### src/rtl/x_uart_tx_buf.sv
// x_uart_tx_buf: buffered 8N1 UART transmitter.
// Bytes enter a small FIFO through a valid/accept handshake and are
// serialised LSB-first on o_tx. Define X_UART_TX_PARITY_EN to insert an
// even-parity bit between the data bits and the stop bit.
module x_uart_tx_buf #(
  parameter int unsigned p_clk_hz = 50000000,
  parameter int unsigned p_baud   = 115200,
  parameter int unsigned p_depth  = 4
) (
  input  logic                         i_clk,
  input  logic                         i_rst,
  input  logic                         i_valid,
  input  logic [7:0]                   i_data,
  output logic                         o_accept,
  output logic                         o_tx,
  output logic                         o_busy,
  output logic [$clog2(p_depth+1)-1:0] o_level
);

  localparam int unsigned BIT = p_clk_hz / p_baud;
  localparam int unsigned CW  = $clog2(BIT);
  localparam int unsigned AW  = $clog2(p_depth);
  localparam int unsigned LW  = $clog2(p_depth + 1);
  localparam logic [CW-1:0] RELOAD = CW'(BIT - 1);

`ifdef X_UART_TX_PARITY_EN
  typedef enum logic [2:0] {S_IDLE, S_START, S_DATA, S_PARITY, S_STOP} state_t;
`else
  typedef enum logic [1:0] {S_IDLE, S_START, S_DATA, S_STOP} state_t;
`endif

  state_t        state_q, state_d;
  logic [CW-1:0] cnt_q, cnt_d;
  logic [2:0]    bit_q, bit_d;
  logic [7:0]    shift_q, shift_d;
  logic [AW:0]   wptr_q, rptr_q;
  logic [7:0]    mem_q [p_depth];
`ifdef X_UART_TX_PARITY_EN
  logic          par_q, par_d;
`endif

  logic [AW:0] level;
  logic        full, empty, push, load, cnt_last, tx;
  logic [7:0]  head;

  assign level    = wptr_q - rptr_q;
  assign full     = (level == (AW+1)'(p_depth));
  assign empty    = (wptr_q == rptr_q);
  assign push     = i_valid && !full;
  assign head     = mem_q[rptr_q[AW-1:0]];
  assign cnt_last = (cnt_q == '0);

  assign o_accept = !full;
  assign o_level  = LW'(level);
  assign o_busy   = (state_q != S_IDLE) || !empty;
  assign o_tx     = tx;

  // FIFO storage: written on every accepted push, never reset.
  always_ff @(posedge i_clk) begin
    if (push) mem_q[wptr_q[AW-1:0]] <= i_data;
  end

  // FIFO pointers; a pop is the FSM loading a new frame.
  always_ff @(posedge i_clk or posedge i_rst) begin
    if (i_rst) begin
      wptr_q <= '0;
      rptr_q <= '0;
    end else begin
      if (push) wptr_q <= wptr_q + 1'b1;
      if (load) rptr_q <= rptr_q + 1'b1;
    end
  end

  // FSM and datapath registers.
  always_ff @(posedge i_clk or posedge i_rst) begin
    if (i_rst) begin
      state_q <= S_IDLE;
      cnt_q   <= '0;
      bit_q   <= '0;
      shift_q <= '0;
`ifdef X_UART_TX_PARITY_EN
      par_q   <= 1'b0;
`endif
    end else begin
      state_q <= state_d;
      cnt_q   <= cnt_d;
      bit_q   <= bit_d;
      shift_q <= shift_d;
`ifdef X_UART_TX_PARITY_EN
      par_q   <= par_d;
`endif
    end
  end

  // Next state, baud timing and line level.
  // IDLE and the last STOP cycle share one load path so back-to-back
  // frames start with no idle gap.
  always_comb begin
    state_d = state_q;
    cnt_d   = cnt_q;
    bit_d   = bit_q;
    shift_d = shift_q;
    load    = 1'b0;
    tx      = 1'b1;
`ifdef X_UART_TX_PARITY_EN
    par_d   = par_q;
`endif
    if (state_q != S_IDLE) cnt_d = cnt_last ? RELOAD : cnt_q - 1'b1;
    case (state_q)
      S_IDLE: begin
        if (!empty) load = 1'b1;
      end
      S_START: begin
        tx = 1'b0;
        if (cnt_last) begin
          state_d = S_DATA;
          bit_d   = '0;
        end
      end
      S_DATA: begin
        tx = shift_q[0];
        if (cnt_last) begin
          shift_d = shift_q >> 1;
          if (bit_q == 3'd7) begin
`ifdef X_UART_TX_PARITY_EN
            state_d = S_PARITY;
`else
            state_d = S_STOP;
`endif
          end else begin
            bit_d = bit_q + 1'b1;
          end
        end
      end
`ifdef X_UART_TX_PARITY_EN
      S_PARITY: begin
        tx = par_q;
        if (cnt_last) state_d = S_STOP;
      end
`endif
      S_STOP: begin
        if (cnt_last) begin
          if (!empty) load = 1'b1;
          else        state_d = S_IDLE;
        end
      end
      default: state_d = S_IDLE;
    endcase
    if (load) begin
      state_d = S_START;
      shift_d = head;
      cnt_d   = RELOAD;
`ifdef X_UART_TX_PARITY_EN
      par_d   = ^head;
`endif
    end
  end

endmodule
### config.mk
export PLATFORM = ihp-sg13g2
export DESIGN_NAME = x_uart_tx_buf
export DESIGN_NICKNAME = d
export VERILOG_FILES = /design/src/rtl/x_uart_tx_buf.sv
export SDC_FILE = /design/constraint.sdc
export NUM_CORES = 1
export LEC_CHECK = 0
export BUFFER_PORTS_ARGS = -buffer_cell sg13g2_buf_2
export CORE_ASPECT_RATIO = 1.25
export CORE_MARGIN = 20
export CORE_UTILIZATION = 54
export DETAILED_ROUTE_END_ITERATION = 7
export PLACE_DENSITY = 0.78
export SLEW_MARGIN = 20
export SYNTH_ARGS = -nofsm -noshare
export SYNTH_HDL_FRONTEND = slang
export SYNTH_SLANG_ARGS = --single-unit
### constraint.sdc
create_clock -name i_clk -period 1.18 [get_ports i_clk]
set_input_delay 0.059 -clock i_clk [delete_from_list [all_inputs] [get_ports i_clk]]
set_output_delay 0.059 -clock i_clk [all_outputs]
set_load 0.02 [all_outputs]
### ihp-sg13g2_excerpts/config.mk
# Excerpt of ihp-sg13g2/config.mk
# The design's config.mk overrides what is set with ?=.
export DONT_USE_CELLS += \
sg13g2_lgcp_1 \
sg13g2_sighold \
sg13g2_slgcp_1 \
sg13g2_dfrbp_2
export MIN_ROUTING_LAYER    ?= Metal2
export MAX_ROUTING_LAYER    ?= Metal5
### ihp-sg13g2_excerpts/tech.lef
# Excerpt of ihp-sg13g2/lef/sg13g2_tech.lef
LAYER Metal2
  TYPE ROUTING ;
  DIRECTION VERTICAL ;
  PITCH 0.48 ;
  WIDTH 0.20 ;
END Metal2
LAYER Metal3
  TYPE ROUTING ;
  DIRECTION HORIZONTAL ;
  PITCH 0.42 ;
  WIDTH 0.20 ;
END Metal3
LAYER Metal4
  TYPE ROUTING ;
  DIRECTION VERTICAL ;
  PITCH 0.48 ;
  WIDTH 0.20 ;
END Metal4
LAYER Metal5
  TYPE ROUTING ;
  DIRECTION HORIZONTAL ;
  PITCH 0.42 ;
  WIDTH 0.20 ;
END Metal5
# Excerpt of ihp-sg13g2/lef/sg13g2_stdcell.lef
SITE CoreSite
  CLASS CORE ;
  SIZE 0.48 BY 3.78 ;
END CoreSite
### ihp-sg13g2_excerpts/setRC.tcl
# Excerpt of ihp-sg13g2/setRC.tcl
# Resistance in kohm and capacitance in pF, per um of wire. Final timing uses extracted values instead.
set_layer_rc -layer Metal2 -resistance 2.53519E-03 -capacitance 1.69121E-04
set_layer_rc -layer Metal3 -resistance 1.54329E-03 -capacitance 1.82832E-04
set_layer_rc -layer Metal4 -resistance 6.31424E-04 -capacitance 1.66454E-04
set_layer_rc -layer Metal5 -resistance 6.84051E-04 -capacitance 8.57431E-05
set_wire_rc -signal -resistance 2.07259E-03 -capacitance 1.73072E-04
set_wire_rc -clock -resistance 2.48603E-03 -capacitance 1.44812E-04
### ihp-sg13g2_excerpts/cells.lib
/* An excerpt, not the whole library; the values are those that the flow read. It holds, for a
   selection of cell families, the type with the most instances after synthesis. It also covers part
   of the worst setup path after synthesis. Some of that path's arcs have their delay table, in
   full. Further tables are examples, with their first few index points only. Everything else is
   left out. */
/* ihp-sg13g2/lib/sg13g2_stdcell_typ_1p20V_25C.lib */
library (sg13g2_stdcell_typ_1p20V_25C) {
  delay_model : table_lookup;
  capacitive_load_unit (1,pf);
  leakage_power_unit : "1pW";
  time_unit : "1ns";
  voltage_unit : "1V";
  nom_temperature : 25;
  nom_voltage : 1.2;
  operating_conditions (sg13g2_stdcell_typ_1p20V_25C) {
    process : 1;
    temperature : 25;
    voltage : 1.2;
  }
  power_lut_template (POWER_7x7ds1) {
    variable_1 : input_transition_time;
    variable_2 : total_output_net_capacitance;
  }
  lu_table_template (TIMING_DELAY_7x7ds1) {
    variable_1 : input_net_transition;
    variable_2 : total_output_net_capacitance;
  }
  power_lut_template (passive_POWER_7x1ds1) {
    variable_1 : input_transition_time;
  }
  cell (sg13g2_dfrbpq_1) {
    area : 48.9888;
    cell_leakage_power : 510.516;
    pin (Q) {
      direction : "output";
      function : "IQ";
    }
    pin (CLK) {
      direction : "input";
      capacitance : 0.00276968;
      rise_capacitance : 0.00296935;
      fall_capacitance : 0.00253673;
      internal_power () {
        rise_power (passive_POWER_7x1ds1) {
          index_1 ("0.0186, 0.0966, 0.174");
          values ( \
            "0.0110468, 0.0106605, 0.0106869" \
          );
        }
      }
    }
    pin (D) {
      direction : "input";
      capacitance : 0.00141962;
      rise_capacitance : 0.00140953;
      fall_capacitance : 0.00142972;
    }
    pin (RESET_B) {
      direction : "input";
      capacitance : 0.00508666;
      rise_capacitance : 0.00509659;
      fall_capacitance : 0.00507838;
    }
    ff (IQ,IQN) {
      clear : "RESET_B'";
      clocked_on : "CLK";
      next_state : "D";
    }
  }
  cell (sg13g2_inv_1) {
    area : 5.4432;
    pin (Y) {
      direction : "output";
      function : "!(A)";
      timing () {
        related_pin : "A";
        timing_sense : negative_unate;
        timing_type : combinational;
        cell_fall (TIMING_DELAY_7x7ds1) {
          index_1 ("0.0186, 0.0966, 0.174, 0.3294, 0.6408, 1.263, 2.5074");
          index_2 ("0.001, 0.0234, 0.039, 0.0648, 0.108, 0.18, 0.3");
          values ( \
            "0.0198838, 0.0721482, 0.106608, 0.163526, 0.258838, 0.417664, 0.68239", \
            "0.0396842, 0.11785, 0.155482, 0.21366, 0.309006, 0.467732, 0.732414", \
            "0.0504068, 0.151895, 0.196172, 0.259858, 0.357974, 0.517016, 0.781368", \
            "0.0639681, 0.20284, 0.259958, 0.33725, 0.447722, 0.613551, 0.87889", \
            "0.0825663, 0.278092, 0.355484, 0.457674, 0.59548, 0.788178, 1.07181", \
            "0.10692, 0.382434, 0.493138, 0.633677, 0.820791, 1.06594, 1.40599", \
            "0.138582, 0.518518, 0.678865, 0.883179, 1.1421, 1.4823, 1.92415" \
          );
        }
      }
    }
    pin (A) {
      direction : "input";
      capacitance : 0.00286745;
      rise_capacitance : 0.0029192;
      fall_capacitance : 0.00281571;
    }
  }
  cell (sg13g2_mux2_1) {
    area : 18.144;
    cell_leakage_power : 246.339;
    pin (X) {
      direction : "output";
      function : "(!S*A0)+(S*A1)";
      internal_power () {
        related_pin : "S";
        rise_power (POWER_7x7ds1) {
          index_1 ("0.0186, 0.0966");
          index_2 ("0.001, 0.0234, 0.039");
          values ( \
            "0.00907677, 0.00945737, 0.00948487", \
            "0.00898543, 0.00934673, 0.00940513" \
          );
        }
      }
    }
    pin (A0) {
      direction : "input";
      capacitance : 0.00278055;
      rise_capacitance : 0.00282301;
      fall_capacitance : 0.00273808;
    }
    pin (A1) {
      direction : "input";
      capacitance : 0.00288461;
      rise_capacitance : 0.0029269;
      fall_capacitance : 0.00284232;
    }
    pin (S) {
      direction : "input";
      capacitance : 0.00505031;
      rise_capacitance : 0.00509659;
      fall_capacitance : 0.00500403;
    }
  }
  cell (sg13g2_nand3b_1) {
    area : 12.7008;
    pin (Y) {
      direction : "output";
      function : "!(!A_N*B*C)";
      timing () {
        related_pin : "C";
        timing_sense : negative_unate;
        timing_type : combinational;
        cell_rise (TIMING_DELAY_7x7ds1) {
          index_1 ("0.0186, 0.0966, 0.174, 0.3294, 0.6408, 1.263, 2.5074");
          index_2 ("0.001, 0.0234, 0.039, 0.0648, 0.108, 0.18, 0.3");
          values ( \
            "0.0315096, 0.0961214, 0.139659, 0.211355, 0.330994, 0.530291, 0.861954", \
            "0.0621269, 0.139847, 0.18431, 0.256023, 0.375759, 0.575435, 0.906548", \
            "0.0798479, 0.175476, 0.224255, 0.298282, 0.418232, 0.617284, 0.949049", \
            "0.103538, 0.231987, 0.292106, 0.377111, 0.504108, 0.705561, 1.03732", \
            "0.134111, 0.314845, 0.395351, 0.505231, 0.657139, 0.876721, 1.21638", \
            "0.169325, 0.422866, 0.53763, 0.686415, 0.888048, 1.15876, 1.54254", \
            "0.205154, 0.556267, 0.720519, 0.935841, 1.21424, 1.58237, 2.07152" \
          );
        }
      }
    }
    pin (A_N) {
      direction : "input";
      capacitance : 0.00222256;
      rise_capacitance : 0.00225252;
      fall_capacitance : 0.00219259;
    }
    pin (B) {
      direction : "input";
      capacitance : 0.00297309;
      rise_capacitance : 0.00307879;
      fall_capacitance : 0.00286738;
    }
    pin (C) {
      direction : "input";
      capacitance : 0.00298984;
      rise_capacitance : 0.00311115;
      fall_capacitance : 0.00286853;
    }
  }
  cell (sg13g2_nor4_2) {
    area : 21.7728;
    pin (Y) {
      direction : "output";
      function : "!(A+B+C+D)";
      timing () {
        related_pin : "C";
        timing_sense : negative_unate;
        timing_type : combinational;
        cell_rise (TIMING_DELAY_7x7ds1) {
          index_1 ("0.0186, 0.0966, 0.174, 0.3294, 0.6408, 1.263, 2.5074");
          index_2 ("0.001, 0.0468, 0.078, 0.1296, 0.216, 0.36, 0.6");
          values ( \
            "0.0914896, 0.366506, 0.550948, 0.855455, 1.36546, 2.2153, 3.6316", \
            "0.115165, 0.392629, 0.577629, 0.883228, 1.39341, 2.24354, 3.6603", \
            "0.13108, 0.416917, 0.602156, 0.908036, 1.41844, 2.26848, 3.6865", \
            "0.153907, 0.466131, 0.653109, 0.959166, 1.47017, 2.32141, 3.73868", \
            "0.184139, 0.555214, 0.753106, 1.06475, 1.57717, 2.42881, 3.84633", \
            "0.230443, 0.693614, 0.92144, 1.25852, 1.78741, 2.64101, 4.05772", \
            "0.308915, 0.898428, 1.17894, 1.57503, 2.16212, 3.05847, 4.48963" \
          );
        }
      }
    }
    pin (A) {
      direction : "input";
      capacitance : 0.00575888;
      rise_capacitance : 0.00569235;
      fall_capacitance : 0.0058254;
    }
    pin (B) {
      direction : "input";
      capacitance : 0.00571716;
      rise_capacitance : 0.00569981;
      fall_capacitance : 0.0057345;
    }
    pin (C) {
      direction : "input";
      capacitance : 0.00567206;
      rise_capacitance : 0.00570015;
      fall_capacitance : 0.00564397;
    }
    pin (D) {
      direction : "input";
      capacitance : 0.00553397;
      rise_capacitance : 0.00571868;
      fall_capacitance : 0.00534926;
    }
  }
  cell (sg13g2_o21ai_1) {
    area : 9.072;
    cell_leakage_power : 126.64;
    pin (Y) {
      direction : "output";
      function : "!((A1+A2)*B1)";
    }
    pin (A1) {
      direction : "input";
      capacitance : 0.00337155;
      rise_capacitance : 0.00346418;
      fall_capacitance : 0.00327892;
    }
    pin (A2) {
      direction : "input";
      capacitance : 0.0033406;
      rise_capacitance : 0.00352754;
      fall_capacitance : 0.00315366;
    }
    pin (B1) {
      direction : "input";
      capacitance : 0.00320963;
      rise_capacitance : 0.00329962;
      fall_capacitance : 0.00311964;
    }
  }
  cell (sg13g2_xnor2_1) {
    area : 14.5152;
    cell_leakage_power : 194.767;
    pin (Y) {
      direction : "output";
      function : "!(A^B)";
    }
    pin (A) {
      direction : "input";
      capacitance : 0.00562179;
      rise_capacitance : 0.00565498;
      fall_capacitance : 0.0055886;
    }
    pin (B) {
      direction : "input";
      capacitance : 0.00508831;
      rise_capacitance : 0.00510961;
      fall_capacitance : 0.00506701;
    }
  }
}
The excerpt's cells in the synthesized netlist:

Instances and area
* dfrbpq_1: count 60, total area 2939.3 um^2
* mux2_1: count 47, total area 852.8 um^2
* o21ai_1: count 13, total area 117.9 um^2
* xnor2_1: count 12, total area 174.2 um^2
* inv_1: count 8, total area 43.5 um^2
* nor4_2: count 4, total area 87.1 um^2
* nand3b_1: count 3, total area 38.1 um^2
* other types (23): count 84, total area 1046.8 um^2
* total: count 231, total area 5299.7 um^2

Cell delays on the worst setup path before layout:

No wires, ideal clock.

* path kind: register to register
* launch clock arrival: 0.0000 ns

Arcs
* dfrbpq_1: timing arc CLK->Q, transitions rise->rise, input slew 0.0000 ns, load 0.0252 pF, cell delay 0.2175 ns
* xnor2_1: timing arc A->Y, transitions rise->rise, input slew 0.1104 ns, load 0.0092 pF, cell delay 0.1354 ns
* inv_1: timing arc A->Y, transitions rise->fall, input slew 0.1111 ns, load 0.0287 pF, cell delay 0.1375 ns
* nor4_2: timing arc C->Y, transitions fall->rise, input slew 0.1068 ns, load 0.0288 pF, cell delay 0.2864 ns
* inv_1: timing arc A->Y, transitions rise->fall, input slew 0.3012 ns, load 0.0279 pF, cell delay 0.2095 ns
* nand3b_1: timing arc C->Y, transitions fall->rise, input slew 0.1512 ns, load 0.0060 pF, cell delay 0.0946 ns
* a21o_1: timing arc A2->X, transitions rise->rise, input slew 0.0699 ns, load 0.0014 pF, cell delay 0.1078 ns

* arrival time: 1.1888 ns
* data required time: 1.0633 ns
* path slack: -0.1255 ns

==> flow_metrics.env <==
export IMPL_multi_input_area_um2=2220
export IMPL_grt_max_degree=17
export IMPL_cellPowerDensity_nw_per_um2=1370
export IMPL_dieArea_um2=19400
export IMPL_wl_per_cell_um=22.6
export IMPL_cts_tree="done"
export IMPL_firstDrtPassIters=4
export IMPL_crit_slowest_cell="dfrbpq_2"
export IMPL_cts_root_buf="buf_4"
export IMPL_die_width_um=129
export IMPL_ys_seq_area_frac=0.555
export IMPL_drcViolationCount=0
export IMPL_finClkSkew_ns=0.00435
export IMPL_critPathCaptureType="primary output"
export IMPL_setup_viol=8
export IMPL_wl_metal3_um=3300
export IMPL_drv_cap=0
export IMPL_status="complete, but fails checks"
export IMPL_clock_latency_ns=0.33
export IMPL_nWellTaps=0
export IMPL_hold_slack_ns=0.0556
export IMPL_netlist_area_um2=5300
export IMPL_initial_utilization=0.567
export IMPL_yosysTopAreaCell="dfrbpq_1"
export IMPL_diodes=0
export IMPL_synth_distinct_cells=30
export IMPL_n_fill_cell=379
export IMPL_vias_per_cell=5.77
export IMPL_cp_cell_sequence="xnor2_1 -> buf_2 -> inv_2 -> nor4_2 -> buf_4 -> inv_4 -> buf_8"
export IMPL_final_max_slew_viol_count=0
export IMPL_path_buf_inv=5
export IMPL_fp_coreArea_um2=9350
export IMPL_metal4WireLength_um=270
export IMPL_clock_fmax_mhz=833
export IMPL_detail_route_antenna_nets=0
export IMPL_worst_path_max_fanout=2
export IMPL_arrival_ns=1.14
export IMPL_place_ws_ns=-0.137
export IMPL_layout_drive_gt1_share=0.189
export IMPL_startpoint_type="register"
export IMPL_min_period_over_period=1.02
export IMPL_numPortBuffers=16
export IMPL_synth_commonest_cells="60 x dfrbpq_1, 47 x mux2_1, 13 x o21ai_1, 12 x nand2_1, 12 x xnor2_1"
export IMPL_avgSynthCellArea_um2=22.9
export IMPL_clk_pin_slew_ns=0.03
export IMPL_rsz0062_at_grt="true"
export IMPL_cp_slowest_stage_delay_ns=0.20
export IMPL_fin_ws_ns=-0.0210
export IMPL_grt_ovfl_total=0
export IMPL_synth_ff_type="dfrbpq_1"
export IMPL_grt_pass1_wl_um=13000
export IMPL_hpwl_um=5520
export IMPL_cts_inserted_buffers=17
export IMPL_tightestPinTransition_ns=0.249
export IMPL_drv_fanout=1
export IMPL_routed_wl_um=8130
export IMPL_worst_path_stages=7
export IMPL_seq_area_um2=2960
export IMPL_violations="max-fanout violations, negative setup slack"
export IMPL_hold_viol=0
export IMPL_ys_ff_latch=60
export IMPL_hold_path_class="in -> async"
export IMPL_p_leak_nw=218
export IMPL_peakVddDrop_mv=13.2
export IMPL_cts_buffer_depth=2
export IMPL_drt_iter0_drc=180
export IMPL_syn_inst=231
export IMPL_rows=28
export IMPL_vias=2073
export IMPL_nNetsFinal=357
export IMPL_yosys_area_top_type_share=0.555
export IMPL_synth_area_top_cells="dfrbpq_1 55%, mux2_1 16%, mux4_1 5.8%, xnor2_1 3.3%, o21ai_1 2.2%"
export IMPL_grt_pass1_vias=2133
export IMPL_die_h_um=151
export IMPL_critical_path_top_delay_family="buffers and inverters"
export IMPL_area_growth_pct=27.5
export IMPL_wl_metal2_um=4560
export IMPL_relSlewSlack=0.901
export IMPL_antenna_found_initial=0
export IMPL_grt_usage=0.0622
export IMPL_yosys_warnings=1
export IMPL_cts_sinks=60
export IMPL_r2r_end="shift_q[6]"
export IMPL_post_synth_top_count_cell="dfrbpq_1"
export IMPL_cp_data_required_time_ns=1.12
export IMPL_gp_congestion=0.480
export IMPL_ff2ff_path_depth=5
export IMPL_r2r_start="cnt_q[7]"
export IMPL_h_tree_depth=4
export IMPL_crit_type="reg -> out"
export IMPL_fin_crit_ns=1.20
export IMPL_io_pins=17
export IMPL_r2r_setup_slack_ns=-0.01
worst register-to-register path, stage delays in order, from the launching register on:
cell	delay, ns
dfrbpq_2	0.19
or4_1	0.25
nor4_2	0.21
buf_8	0.14
mux2_1	0.16
mux2_1	0.11
worst max-delay path by stage:
stage	start	endpoint	slack [ns]
3_5_place_dp	rptr_q[1]	mem_q[0][6]	-0.14
4_1_cts	rptr_q[0]	o_busy	-0.001
6_report	rptr_q[0]	o_busy	-0.02
3_3_place_gp	rptr_q[0]	mem_q[0][2]	-0.11
5_1_grt	rptr_q[0]	o_busy	-0.11
2_1_floorplan	cnt_q[5]	shift_q[0]	-0.04
layout by cell type, fill, tap and decap left out, drive strengths merged, types with 2 or more instances in the layout:
master,n
tiehi,32
or4,2
o21ai,13
nand2b,3
inv,12
xor2,5
nand2,12
nor4,6
nor2b,2
a221oi,3
mux4,8
nand3,4
dfrbpq,60
a21oi,5
or2,3
mux2,47
nand3b,3
xnor2,12
a22oi,3
nor2,9
buf,95
a21o,2
dlygate4sd3,9
nand4,6
cells by family after synthesis:
group                  synth area share
XOR/XNOR                         0.0466
multiplexers                      0.218
buffers and inverters            0.0281
AND/OR/NAND/NOR                   0.101
other                           0.00137
flip-flops                        0.555
AO/OA/AOI/OAI                    0.0500
cell type report:
| class | count | area share |
|---|---|---|
| Clock inverter | 4 | 0.00322 |
| Inverter | 8 | 0.00752 |
| Tie cell | 32 | 0.0344 |
| Timing Repair Buffer | 76 | 0.119 |
| Clock buffer | 28 | 0.0698 |
| Sequential cell | 60 | 0.438 |
| Multi-Input combinational cell | 151 | 0.328 |
repair_timing:
action / CTS / global route
gates cloned: 0 / 0
setup buffers: 14 / 6
pin swaps: 8 / 13
hold buffers: 9 / 0
endpoints found under the setup margin: 27 / 45
hold endpoints to repair: 35 / 0
gates resized for setup: 8 / 13
stage by stage:
step	cell area, µm²	cells	power, mW	TNS [ns]	utilization
2_1_floorplan	5540	262	6.49	-0.308	-
3_3_place_gp	5850	299	7.13	-2.02	0.626
3_5_place_dp	5850	299	7.19	-2.35	0.626
4_1_cts	6650	354	9.10	-0.000970	0.712
5_1_grt	6760	359	9.68	-2.08	0.723
6_report	6760	359	9.23	-0.0465	0.723
where the power goes:
| group | switching (mW) | internal (mW) |
|---|---|---|
| Clock | 0.603 | 1.13 |
| Combinational | 1.25 | 1.73 |
| Sequential | 0.399 | 4.11 |
| Total | 2.25 | 6.98 |
routing by layer:
| metal | up-vias | share of wire | GRT usage |
|---|---|---|---|
| Metal4 | 0 | 0.033 | 0.00294 |
| Metal1 | 1111 | - | - |
| Metal2 | 920 | 0.56 | 0.163 |
| Metal3 | 42 | 0.41 | 0.0914 |
| Metal5 | - | 0 | 0 |
flip-flops by register name, summed over array words and instances (netlist names):
| register | cells |
|---|---|
| state_q | 2 |
| rptr_q | 3 |
| cnt_q | 9 |
| shift_q | 8 |
| mem_q | 32 |
| wptr_q | 3 |
| bit_q | 3 |
(Power assumes the default switching activity.)
